$ cat config.mk
export PLATFORM = ihp-sg13g2
export DESIGN_NAME = datacache_sram_arbiter
export DESIGN_NICKNAME = d
export VERILOG_FILES = /design/src/rtl/datacache_sram_arbiter.sv
export SDC_FILE = /design/constraint.sdc
export NUM_CORES = 1
export LEC_CHECK = 0
export BUFFER_PORTS_ARGS = -buffer_cell sg13g2_buf_2
export CAP_MARGIN = 20
export CORE_AREA = 18 18 114 117
export CTS_BUF_LIST = sg13g2_buf_4
export CTS_CLUSTER_SIZE = 4
export DETAILED_ROUTE_END_ITERATION = 8
export DIE_AREA = 0 0 132 135
export MAX_ROUTING_LAYER = Metal4
export PLACE_DENSITY = 0.94
export SKIP_LAST_GASP = 1
export SYNTH_ARGS = -nofsm -noshare
export SYNTH_HDL_FRONTEND = slang
export SYNTH_SLANG_ARGS = --single-unit
$ cat constraint.sdc
create_clock -name clk -period 1.17 [get_ports clk]
set_input_delay 0.0585 -clock clk [delete_from_list [all_inputs] [get_ports clk]]
set_output_delay 0.0585 -clock clk [all_outputs]
set_load 0.02 [all_outputs]
$ cat src/rtl/datacache_sram_arbiter.sv
// -----------------------------------------------------------------------------
// datacache_sram_arbiter
//   Shares the RW port (port 0) of the data-cache SRAM between two requesters:
//   m0 (core LSU) and m1 (refill/debug). Round-robin arbitration with an
//   optional per-master lock, single-cycle issue, and a fixed one-cycle read
//   response (rvalid is high in the cycle after the read is accepted, while
//   rdata passes sram_dout0 straight through).
//
//   Optional feature: define DCARB_INIT_CLEAR_EN to zero the whole SRAM after
//   every reset (INIT_CLR state, one word per cycle) before arbitration starts.
//
// Ports
//   clk, rst_n                   clock, asynchronous active-low reset
//   mX_req/we/lock               request valid, 1=write, keep grant while held
//   mX_wmask/addr/wdata          byte enables (writes), word address, write data
//   mX_gnt                       combinational grant; accept = req & gnt
//   mX_rvalid/rdata              read response (rdata is 0 when rvalid is 0)
//   sram_csb0/web0/wmask0/       SRAM port-0 controls (active-low select and
//   sram_addr0/din0/dout0        write enable), address, write/read data
//   init_done                    arbiter is accepting requests
// -----------------------------------------------------------------------------
module datacache_sram_arbiter #(
   parameter int ADDR_WIDTH = 11,
   parameter int DATA_WIDTH = 32,
   parameter int NUM_WMASKS = 4
) (
   input  logic                  clk,
   input  logic                  rst_n,
   input  logic                  m0_req,
   input  logic                  m0_we,
   input  logic                  m0_lock,
   input  logic [NUM_WMASKS-1:0] m0_wmask,
   input  logic [ADDR_WIDTH-1:0] m0_addr,
   input  logic [DATA_WIDTH-1:0] m0_wdata,
   output logic                  m0_gnt,
   output logic                  m0_rvalid,
   output logic [DATA_WIDTH-1:0] m0_rdata,
   input  logic                  m1_req,
   input  logic                  m1_we,
   input  logic                  m1_lock,
   input  logic [NUM_WMASKS-1:0] m1_wmask,
   input  logic [ADDR_WIDTH-1:0] m1_addr,
   input  logic [DATA_WIDTH-1:0] m1_wdata,
   output logic                  m1_gnt,
   output logic                  m1_rvalid,
   output logic [DATA_WIDTH-1:0] m1_rdata,
   output logic                  sram_csb0,
   output logic                  sram_web0,
   output logic [NUM_WMASKS-1:0] sram_wmask0,
   output logic [ADDR_WIDTH-1:0] sram_addr0,
   output logic [DATA_WIDTH-1:0] sram_din0,
   input  logic [DATA_WIDTH-1:0] sram_dout0,
   output logic                  init_done
);

   typedef enum logic [1:0] {OWN_NONE, OWN_M0, OWN_M1} owner_e;

`ifdef DCARB_INIT_CLEAR_EN
   typedef enum logic {ST_INIT_CLR, ST_RUN} state_e;
   localparam state_e RESET_STATE = ST_INIT_CLR;
`else
   typedef enum logic {ST_RUN} state_e;
   localparam state_e RESET_STATE = ST_RUN;
`endif

   state_e r_state, w_state_nxt;
   owner_e r_owner, w_owner_nxt;
   logic   r_last_m1, w_last_m1_nxt;   // 1 = m1 was granted last
   logic   r_rvalid0, r_rvalid1;
   logic   w_own0, w_own1;

`ifdef DCARB_INIT_CLEAR_EN
   logic [ADDR_WIDTH-1:0] r_clr_addr, w_clr_addr_nxt;
`endif

   assign w_own0 = (r_owner == OWN_M0);
   assign w_own1 = (r_owner == OWN_M1);

   // NOTE: state registers use non-blocking assignments so every flop samples
   // the pre-edge value of the others, independent of block ordering.
   always_ff @(posedge clk or negedge rst_n) begin
      if (!rst_n) begin
         r_state    <= RESET_STATE;
         r_owner    <= OWN_NONE;
         r_last_m1  <= 1'b1;            // m0 wins the first contention
         r_rvalid0  <= 1'b0;
         r_rvalid1  <= 1'b0;
`ifdef DCARB_INIT_CLEAR_EN
         r_clr_addr <= '0;
`endif
      end else begin
         r_state    <= w_state_nxt;
         r_owner    <= w_owner_nxt;
         r_last_m1  <= w_last_m1_nxt;
         r_rvalid0  <= m0_gnt & ~m0_we;
         r_rvalid1  <= m1_gnt & ~m1_we;
`ifdef DCARB_INIT_CLEAR_EN
         r_clr_addr <= w_clr_addr_nxt;
`endif
      end
   end

   // NOTE: every output of this block gets a default first, so no path leaves
   // a signal unassigned and no latch is inferred.
   always_comb begin
      w_state_nxt   = r_state;
      w_owner_nxt   = r_owner;
      w_last_m1_nxt = r_last_m1;
      m0_gnt        = 1'b0;
      m1_gnt        = 1'b0;
      sram_csb0     = 1'b1;
      sram_web0     = 1'b1;
      sram_wmask0   = '0;
      sram_addr0    = '0;
      sram_din0     = '0;
`ifdef DCARB_INIT_CLEAR_EN
      w_clr_addr_nxt = r_clr_addr;
`endif
      // Reset gates the grants and the SRAM strobes, so nothing is issued
      // while rst_n is low even with requests pending.
      if (rst_n) begin
         case (r_state)
`ifdef DCARB_INIT_CLEAR_EN
            ST_INIT_CLR: begin
               sram_csb0      = 1'b0;
               sram_web0      = 1'b0;
               sram_wmask0    = '1;
               sram_addr0     = r_clr_addr;
               w_clr_addr_nxt = r_clr_addr + 1'b1;   // wraps back to 0
               if (&r_clr_addr) w_state_nxt = ST_RUN;
            end
`endif
            ST_RUN: begin
               // A live lock owner wins; otherwise the master not granted last.
               m0_gnt = m0_req & (~m1_req | w_own0 | (~w_own1 & r_last_m1));
               m1_gnt = m1_req & (~m0_req | w_own1 | (~w_own0 & ~r_last_m1));

               // Owner dropping its request releases the lock.
               if ((w_own0 & ~m0_req) | (w_own1 & ~m1_req)) w_owner_nxt = OWN_NONE;

               if (m0_gnt) begin
                  w_owner_nxt   = m0_lock ? OWN_M0 : OWN_NONE;
                  w_last_m1_nxt = 1'b0;
                  sram_csb0     = 1'b0;
                  sram_web0     = ~m0_we;
                  sram_wmask0   = m0_we ? m0_wmask : '0;
                  sram_addr0    = m0_addr;
                  sram_din0     = m0_wdata;
               end else if (m1_gnt) begin
                  w_owner_nxt   = m1_lock ? OWN_M1 : OWN_NONE;
                  w_last_m1_nxt = 1'b1;
                  sram_csb0     = 1'b0;
                  sram_web0     = ~m1_we;
                  sram_wmask0   = m1_we ? m1_wmask : '0;
                  sram_addr0    = m1_addr;
                  sram_din0     = m1_wdata;
               end
            end
            default: ;
         endcase
      end
   end

   // SRAM data settles after the negedge following capture, i.e. within the
   // cycle where the registered rvalid is high.
   assign m0_rvalid = r_rvalid0;
   assign m1_rvalid = r_rvalid1;
   assign m0_rdata  = r_rvalid0 ? sram_dout0 : '0;
   assign m1_rdata  = r_rvalid1 ? sram_dout0 : '0;

`ifdef DCARB_INIT_CLEAR_EN
   assign init_done = (r_state == ST_RUN);
`else
   assign init_done = 1'b1;
`endif

endmodule

==> summary.md, run 1 <==
| Metric | Value |
|---|---|
| Vias in the first global route | `3355` |
| Die Y | `around 140 microns` |
| CTS clk-pin slew, worst paths | `approximately 0.03 ns` |
| Largest net degree at the start of global routing | `10` |
| Avg WL per Cell | `between 20 and 30 microns` |
| Max-fanout violation count | `0` |
| Design area | `about 6600 sq um` |
| Synth cell types | `18` |
| Avg Vias per Cell | `about 6.0` |
| Failing checks | `negative setup slack` |
| Seq/Total Area, Yosys | `7.377%` |
| Grt Metal2 use | `about 34%` |
| Reg2reg path depth | `6` |
| Crit share post-route | `110.0%` |
| IO Count | `252` |
| Critical path buffers and inverters | `5` |
| Crit path time final | `1.287 ns` |
| Worst Hold Path EP | `m0_rvalid` |
| DRC | `0` |
| Pre-CTS WS | `0.09981 ns` |
| Worst EP required | `1.11 ns` |
| Antenna Nets Post-Route | `0` |
| CTS Buffer Depth | `2` |
| Critical path's largest stage delay | `about 0.2 ns` |
| Hold crit path type | `input pin to register` |
| Clock sinks | `5` |
| MaxCap Viol Count | `0` |
| # setup viols final | `38` |
| CP Depth | `8` |
| RR Endpoint | `m1_rvalid` |
| Worst-Skew Late Latency | `0.16 ns` |
| Ratio of cells with drive above 1 in the final layout | `roughly half` |
| Num rows | `25` |
| H-tree Lvls | `1` |
| Worst-Margin Slew | `about 0.24 ns` |
| Final GP Congestion | `0.7728` |
| Rel. slew slack | `between 90% and 100%` |
| Yosys reg bits | `5` |
| Final core occ | `73.35%` |
| Port Buffers | `250` |
| Cell mode on critical path | `buf_8` |
| Origin of the worst min-delay path | `m0_we` |
| Worst Skew | `0.002891 ns` |
| Unrepaired setup endpoints after global routing | `true` |
| PwrDens | `226.6 nW/um^2` |
| Global Route Metal4 Usage | `less than 1%` |
| Main synth FF type | `dfrbpq_1` |
| Core area | `about 9000 sq um` |
| Clock Root Buffer | `buf_4` |
| CP top delay family | `buffers and inverters` |
| Initial Utilization | `approximately 37%` |
| Worst VDD drop | `about 4.8 mV` |
| Hold Vio Cnt, Final | `0` |
| Initial drt markers | `341` |
| Mapped Cells | `about 300` |
| Most frequent cells in the layout | `243 x buf_2, 66 x and2_1, 56 x buf_1` |
| Placed inst area | `5960 sq um` |
| Critical path's slowest cell | `dfrbpq_2` |
| CTS Buf Count | `3` |
| Reg2reg setup slack | `between 0.1 and 0.15 ns` |
| Fmax | `~780 MHz` |
| CTS tree | `built` |
| CP endpoint kind | `output port` |
| Final wirelength | `about 17000 microns` |
| Final hold slack | `0.06788 ns` |
| Layout area overhead | `99.40%` |
| Post-synthesis net count | `between 400 and 500` |
| GRT overflow | `0` |
| DRT Pass-1 Iters | `4` |
| Crit path max fanout | `5` |
| Cell Count, Final, Fillers Out | `slightly below 600` |
| Hold depth | `2` |
| Final Max Tran Viols | `0` |
| N_taps | `0` |
| Post-Synthesis Cell Area | `3320 sq um` |
| CP Class | `register to output port` |
| Routed vias | `about 3600` |
| Cell Chain, Critical Path | `or2_1, a221oi_1, buf_2, buf_8, buf_1, buf_8, a21o_1, buf_8` |
| Metal3 GRT Util | `16.38%` |
| Total die area | `about 18000 sq um` |
| Total GRT Usage | `17.02%` |
| Worst setup margin | `-0.1171 ns` |
| CP Launch Type | `register` |
| Commonest non-fill, non-tap cell in the layout | `buf_2` |
| Die Width | `about 130 microns` |
| Fin nets | `~730` |
| DP Cell Count | `between 500 and 600` |
| Antenna cells | `0` |
| Global-route wire length before repair | `24380 microns` |
| HPWL after DPL | `between 10000 and 15000 microns` |
| Initial antenna violation count | `0` |
| Pleak | `roughly 230 nW` |
| FF-to-FF Start | `r_owner[1]` |
| CTS Hold Buffers Added | `0` |
| Synthesized area per cell | `11.26 sq um` |
| Outcome | `complete, but fails checks` |
| Synthesis warning total | `1` |
| Grt peak-use layer | `Metal2` |
| WP data arrival | `approximately 1.2 ns` |
| # fillers | `a little over 400` |
## flip-flops by register name (all words and copies together), names as in the netlist
register   flops
r_owner        2
m0_rvalid      1
m1_rvalid      1
r_last_m1      1
## synth_stat cells, types with 3 or more instances
cell type  number  area (sq um)
a21o_1         46         584.2
a221oi_1       55         798.3
and2_1         66         598.8
buf_1          41         297.6
buf_2           4         36.29
buf_8           3         70.76
dfrbpq_1        5         244.9
nand2_1         4         29.03
nand3_1        45         408.2
nand4_1         8         87.09
nor2b_1         3         27.22
or2_1           6         54.43
## where the power goes
part           internal [mW]  switching (mW)
sequential             0.252          0.0107
clock                 0.0958          0.0473
combinational          0.565           0.529
total                  0.912           0.587
## metrics by stage
step,power [mW],TNS [ns]
after floorplan,0.7094,0
after global placement,1.132,0
after detailed placement,1.168,0
after CTS,1.378,-0.1794
after global routing,1.589,-6.360
final,1.500,-2.297
## timing repair
item / CTS / global route
resized for setup: 18 / 33
pin swaps: 12 / 22
setup buffers: 4 / 8
setup endpoints to repair: 40 / 48
## how the worst max path moves through the flow
stage	endpoint	from	slack, ns
2_1_floorplan	sram_web0	r_owner[0]	0.06
3_5_place_dp	sram_din0[30]	r_owner[1]	0.1
5_1_grt	sram_din0[30]	r_last_m1	-0.20
3_3_place_gp	sram_din0[26]	r_owner[1]	0.14
4_1_cts	sram_addr0[4]	r_owner[1]	-0.02
6_report	sram_din0[30]	r_last_m1	-0.12
## metal layers
layer	vias to the layer above	wire, microns
Metal2	1624	9512
Metal5	-	0
Metal4	0	1199
Metal1	1717	-
Metal3	220	6642
## final cells by class
cell class,count,area (sq um),area share [%]
Clock buffer,3,43.55,0.6577
Clock inverter,1,5.443,0.08221
Inverter,2,10.89,0.1644
Multi-Input combinational cell,237,2627,39.68
Sequential cell,5,248.6,3.754
Tie cell,1,7.258,0.1096
Timing Repair Buffer,344,3678,55.55
## kinds of logic after synthesis
logic type / Yosys count / share of synthesized area (%)
AOI/OAI and AO/OA: 104 / 42.51
buffers and inverters: 52 / 13.39
DFF: 5 / 7.377
other: 1 / 0.2186
and+or+nand+nor: 133 / 36.50
Note: power is estimated with default switching activity, not from simulation.
==> run 2, diff against run 1 <==
- ABC_AREA: unset -> 1
- CORE_AREA: 18 18 114 117 -> 18 18 110 113
- DIE_AREA: 0 0 132 135 -> 0 0 128 131
- PLACE_DENSITY: 0.94 -> 0.95
==> summary.md, run 2 <==
| Metric | Value |
|---|---|
| Worst-Margin Slew | `0.1871 ns (-0.04791 ns)` |
| H-tree Lvls | `1 (unchanged)` |
| Vias in the first global route | `2820 (-16%)` |
| CP Class | `register to output port` |
| GRT overflow | `0 (unchanged)` |
| Crit share post-route | `106.7% (-3.3 points)` |
| Post-synthesis net count | `477 (+11%)` |
| CP Launch Type | `register` |
| Total die area | `16770 sq um (-5.9%)` |
| Yosys reg bits | `5 (unchanged)` |
| HPWL after DPL | `12750 microns (-11%)` |
| Port Buffers | `250 (unchanged)` |
| Synth top area cells | `nand2_1 42%, nand4_1 18%, inv_1 14%` |
| Die Width | `128 microns (-3.0%)` |
| Mapped Cells | `343 (+16%)` |
| Initial antenna violation count | `0 (unchanged)` |
| Critical path's slowest cell | `dfrbpq_2` |
| Max-fanout violation count | `0 (unchanged)` |
| PwrDens | `210.3 nW/um^2 (-7.2%)` |
| Critical path's largest stage delay | `0.20 ns (about the same)` |
| CTS Buffer Depth | `2 (unchanged)` |
| Worst EP required | `1.11 ns (about the same)` |
| CP endpoint kind | `output port` |
| N_taps | `0 (unchanged)` |
| DRT Pass-1 Iters | `4 (unchanged)` |
| Synthesized area per cell | `8.405 sq um (-25%)` |
| Clock sinks | `5 (unchanged)` |
| CTS tree | `built` |
| Largest net degree at the start of global routing | `9 (-1)` |
| Worst setup margin | `-0.07837 ns (+0.03878 ns)` |
| Unrepaired setup endpoints after global routing | `true` |
| Crit path max fanout | `8 (+3)` |
| Pleak | `215.8 nW (-5.0%)` |
| # setup viols final | `44 (+16%)` |
| Antenna cells | `0 (unchanged)` |
| Failing checks | `negative setup slack` |
| Metal3 wire length | `6456 microns (-2.8%)` |
| IO Count | `252 (unchanged)` |
| Final Max Tran Viols | `0 (unchanged)` |
| Max FFs per register | `2 (unchanged)` |
| Total GRT Usage | `15.24% (-1.8 points)` |
| Synthesis warning total | `1 (unchanged)` |
| WL Metal2 | `7846 microns (-18%)` |
| Main synth FF type | `dfrbpq_1` |
| Final GP Congestion | `0.7760 (+0.41%)` |
| Ratio of cells with drive above 1 in the final layout | `48.63% (-0.95 points)` |
| Post-Synthesis Cell Area | `2883 sq um (-13%)` |
| Fmax | `801.0 MHz (+3.1%)` |
| CTS Buf Count | `3 (unchanged)` |
| CTS clk-pin slew, worst paths | `0.03 ns (about the same)` |
| Top cell type's share of synthesized area | `41.54% (+17 points)` |
| Cell mode on critical path | `nand2_2` |
| Commonest non-fill, non-tap cell in the layout | `buf_2` |
| WP data arrival | `1.19 ns (-0.04 ns)` |
| Most frequent cells in the layout | `248 x buf_2, 142 x nand2_1, 74 x inv_1` |
| MaxCap Viol Count | `0 (unchanged)` |
| Reg2reg setup slack | `0.05 ns (-0.07 ns)` |
| Outcome | `complete, but fails checks` |
| Metal4 Wirelength | `765 microns (-36%)` |
| Worst-Skew Late Latency | `0.16 ns (about the same)` |
| Seq/Total Area, Yosys | `8.496% (+1.1 points)` |
| Num rows | `24 (-4.0%)` |
| Top reg by flops | `r_owner` |
| Crit path time final | `1.248 ns (-0.03878 ns)` |
| Fin nets | `756 (+3.8%)` |
| Avg WL per Cell | `24.26 microns (-17%)` |
| Pre-CTS WS | `0.04737 ns (-0.05243 ns)` |
| Final wirelength | `15070 microns (-13%)` |
| Antenna Nets Post-Route | `0 (unchanged)` |
| Initial drt markers | `308 (-9.7%)` |
| Core area | `8317 sq um (-7.9%)` |
| Initial Utilization | `34.66% (-2.1 points)` |
| Cell Chain, Critical Path | `inv_2, nand2_2, nand2_2, nand2_2, nand2_2, nor2_2, buf_8, buf_8, buf_16, nand2_1, nand2_1, buf_2` |
| Clock Root Buffer | `buf_4` |
| CTS Hold Buffers Added | `0 (unchanged)` |
| Final core occ | `69.24% (-4.1 points)` |
| Global-route wire length before repair | `20610 microns (-15%)` |
| DRC | `0 (unchanged)` |
| Worst Skew | `0.002664 ns (-0.0002277 ns)` |
| Leading area contributor after synthesis | `nand2_1` |
| Hold Vio Cnt, Final | `0 (unchanged)` |
| Die Y | `131 microns (-3.0%)` |
| Routed vias | `3119 (-12%)` |
| # fillers | `424 (+3.4%)` |
| Hold crit path type | `input pin to register` |
| Synth cell types | `20 (+2)` |
| Rel. slew slack | `92.54% (+1.9 points)` |
| Layout area overhead | `99.75%` |
| Count leader, synth | `nand2_1` |
| Worst VDD drop | `2.846 mV (-40%)` |
| Avg Vias per Cell | `5.023 (-16%)` |
| Synth cell count leaders | `165 x nand2_1, 73 x inv_1, 47 x nand4_1` |
## run 2: changes by cell type after synthesis, moves of 3 or more
cell	previous run	this run
nand2_1	4	165
inv_1	2	73
and2_1	66	0
a221oi_1	55	0
a21o_1	46	0
nand3_1	45	5
nand4_1	8	47
buf_1	41	22
or2_1	6	0
buf_8	3	6
## run 2: logic make-up (layout without fill, tap and decap cells)
group | after synthesis | count (layout) | share of synthesized area, %
AND/OR/NAND/NOR | 226 | 226 | 63.62
flip-flops | 5 | 5 | 8.496
AO/OA/AOI/OAI | 5 | 5 | 1.762
buffers and inverters | 105 | 383 | 25.36
XOR/XNOR | 1 | 1 | 0.5035
other | 1 | 1 | 0.2517
## run 2: critical path: cells and delay by family (launching register included)
family        cells  cell delay, ns
buf+inv           5            0.42
flops             1            0.20
simple gates      7            0.41
## run 2: worst paths after layout
kind | startpoint | end | cells past startpoint
max | r_owner[1] | sram_din0[5] | 12
min | m0_we | m0_rvalid | 2
max reg2reg | r_owner[1] | r_owner[1] | 12
min reg2reg | r_last_m1 | r_last_m1 | 2
max in group asynchronous | rst_n | m0_rvalid | 2
min in group asynchronous | rst_n | r_owner[0] | 2
## run 2: final cells by class
| cell class | instances | area [sq um] | area share, % |
|---|---|---|---|
| timing repair buffer | 304 | 3059 | 53.12 |
| multi-input combinational | 232 | 1983 | 34.44 |
| inverter | 75 | 411.9 | 7.152 |
| sequential | 5 | 248.6 | 4.316 |
| clock buffer | 3 | 43.55 | 0.7561 |
| tie | 1 | 7.258 | 0.1260 |
| clock inverter | 1 | 5.443 | 0.09452 |
## run 2: per-stage QoR
step	area [sq um]	TNS, ns	cells	power, mW	hold WS (ns)
finish	5759	-1.918	621	1.211	0.07017
global route	5759	-5.190	621	1.282	0.08277
global placement	5238	0	606	0.9189	0.2318
CTS	5594	-0.7632	623	1.155	0.06956
floorplan	2883	0	343	0.5844	0.1144
detailed placement	5238	0	606	0.9396	0.2359
## run 2: where the power goes
part | switching [mW] | total (mW) | internal (mW)
clock | 0.0465 | 0.142 | 0.0958
sequential | 0.00990 | 0.261 | 0.251
combinational | 0.415 | 0.807 | 0.392
## run 2: what timing repair did
item,in CTS,in global routing
resized for setup,30,23
setup endpoints to repair,48,51
setup buffers,14,2
pin swaps,3,4
## run 2: routing by layer
layer / track usage [%] / share of wire (%)
Metal2: 28.87 / 52
Metal3: 15.92 / 43
Metal4: 0.7403 / 5.1
Metal5: - / 0
==> run 3, diff against run 2 <==
- CELL_PAD_IN_SITES_DETAIL_PLACEMENT: unset -> 2
- CELL_PAD_IN_SITES_GLOBAL_PLACEMENT: unset -> 2
- CORE_AREA: 18 18 110 113 -> 18 18 163 166
- DIE_AREA: 0 0 128 131 -> 0 0 181 184
==> summary.md, run 3 (synthesis results as in run 2) <==
| Metric | Value |
|---|---|
| Origin of the worst min-delay path | `m0_we` |
| Max FFs per register | `2 (unchanged)` |
| Worst Skew | `0.004507 ns (+0.001843 ns)` |
| Crit path time final | `1.230 ns (-0.01835 ns)` |
| Crit share post-route | `105.1% (-1.6 points)` |
| WL Metal2 | `11170 microns (+42%)` |
| Final GP Congestion | `0.7745 (-0.19%)` |
| Max-fanout violation count | `0 (unchanged)` |
| Setup tns final | `-1.250 ns (+0.6685 ns)` |
| Hold depth | `2 (unchanged)` |
| Core area | `20750 sq um (+150%)` |
| CTS Buf Count | `3 (unchanged)` |
| PwrDens | `218.3 nW/um^2 (+3.8%)` |
| Largest net degree at the start of global routing | `9 (unchanged)` |
| Port Buffers | `250 (unchanged)` |
| Failing checks | `negative setup slack` |
| Antenna cells | `0 (unchanged)` |
| Routed vias | `2968 (-4.8%)` |
| Num rows | `38 (+58%)` |
| Clock Root Buffer | `buf_4` |
| Hold Vio Cnt, Final | `0 (unchanged)` |
| Fin nets | `756 (unchanged)` |
| Rel. slew slack | `91.94% (-0.59 points)` |
| GRT overflow | `0 (unchanged)` |
| Metal3 wire length | `8316 microns (+29%)` |
| Worst VDD drop | `10.71 mV (+280%)` |
| Unrepaired setup endpoints after global routing | `true` |
| Fmax | `813.0 MHz (+1.5%)` |
| CP endpoint kind | `output port` |
| WP data arrival | `1.17 ns (-0.02 ns)` |
| DRT Pass-1 Iters | `4 (unchanged)` |
| Avg WL per Cell | `31.60 microns (+30%)` |
| Worst EP required | `1.11 ns (about the same)` |
| Global-route wire length before repair | `26940 microns (+31%)` |
| Hold crit path type | `input pin to register` |
| Worst Hold Path EP | `m0_rvalid` |
| Crit path max fanout | `8 (unchanged)` |
| Initial antenna violation count | `0 (unchanged)` |
| # setup viols final | `46 (+4.5%)` |
| CP Class | `register to output port` |
| Worst-Skew Late Latency | `0.16 ns (about the same)` |
| Vias in the first global route | `3249 (+15%)` |
| Worst setup margin | `-0.06002 ns (+0.01835 ns)` |
| Reg2reg path depth | `8 (-4)` |
| Final Max Tran Viols | `0 (unchanged)` |
| CTS tree | `built` |
| HPWL after DPL | `16320 microns (+28%)` |
| CTS clk-pin slew, worst paths | `0.03 ns (about the same)` |
| Worst-Margin Slew | `0.2020 ns (+0.01488 ns)` |
| Top reg by flops | `r_owner` |
| Worst Setup SP | `r_owner[1]` |
| Pleak | `938.2 nW (+330%)` |
| DRC | `0 (unchanged)` |
| Final wirelength | `19630 microns (+30%)` |
| MaxCap Viol Count | `0 (unchanged)` |
| H-tree Lvls | `1 (unchanged)` |
| CTS Hold Buffers Added | `0 (unchanged)` |
| Initial drt markers | `130 (-58%)` |
| N_taps | `0 (unchanged)` |
| Initial Utilization | `13.89% (-21 points)` |
| Layout area overhead | `118.9%` |
| Highest routed layer | `Metal4` |
| Clock sinks | `5 (unchanged)` |
| CP Launch Type | `register` |
| RR Endpoint | `r_last_m1` |
| Total die area | `33300 sq um (+99%)` |
| Total GRT Usage | `10.20% (-5.0 points)` |
| Die Width | `181 microns (+41%)` |
| Metal4 Wirelength | `140 microns (-82%)` |
| Final core occ | `30.42% (-39 points)` |
| Antenna Nets Post-Route | `0 (unchanged)` |
| IO Count | `252 (unchanged)` |
| Outcome | `complete, but fails checks` |
| Avg Vias per Cell | `4.779 (-4.8%)` |
| CTS Buffer Depth | `2 (unchanged)` |
| Ratio of cells with drive above 1 in the final layout | `55.88% (+7.2 points)` |
| Die Y | `184 microns (+40%)` |
| Most frequent cells in the layout | `224 x buf_2, 102 x nand2_1, 74 x inv_1` |
| FF-to-FF Start | `r_owner[1]` |
| Reg2reg setup slack | `0.12 ns (+0.07 ns)` |
| Commonest non-fill, non-tap cell in the layout | `buf_2` |
## run 3: critical path, stage by stage, from the launching register on
cell and delay, ns:
dfrbpq_2 0.20, buf_2 0.08, a21oi_2 0.06, nand2_2 0.04, nand2_2 0.08, nor2_2 0.12
buf_8 0.13, buf_16 0.09, nand2_2 0.06, nand2_2 0.04, buf_2 0.11
## run 3: worst max-delay path by stage
stage	endpoint	cells after the start
3_3_place_gp	sram_din0[7]	11
2_1_floorplan	r_owner[1]	9
6_report	sram_din0[29]	10
5_1_grt	sram_din0[2]	9
3_5_place_dp	sram_din0[8]	11
4_1_cts	sram_wmask0[1]	10
## run 3: power breakdown
group          switching, mW  internal (mW)  total (mW)
Combinational          0.469          0.495       0.965
Clock                 0.0539         0.0960       0.151
Sequential            0.0111          0.251       0.262
Total                  0.534          0.843        1.38
## run 3: what timing repair did
item                                    in CTS  in global routing
resized for setup                           65                 69
setup buffers                                7                  1
pin swaps                                    4                  5
endpoints found under the hold margin        0                  0
endpoints found under the setup margin      48                 50
## run 3: through the flow
stage	power (mW)	setup slack, ns	cells	cell area, sq um	hold slack (ns)
after floorplan	0.5844	0.2185	343	2883	0.1144
after global placement	0.9367	0.1347	609	5213	0.2460
after detailed placement	0.9597	0.04892	609	5213	0.2456
after CTS	1.234	-0.03810	620	5777	0.07201
after global routing	1.450	-0.1400	621	6312	0.07961
final	1.378	-0.06002	621	6312	0.07187
## run 3: routing by layer
metal / up-vias / GRT usage, %
Metal5: - / -
Metal4: 0 / 0
Metal3: 22 / 11.36
Metal2: 1349 / 18.86
Metal1: 1597 / -
## run 3: final cells by class
class	instances	area, sq um
Fill cell	1603	14440
Timing Repair Buffer	304	3464
Multi-Input combinational cell	232	2132
Inverter	75	411.9
Sequential cell	5	248.6
Clock buffer	3	43.55
Tie cell	1	7.258
Clock inverter	1	5.443
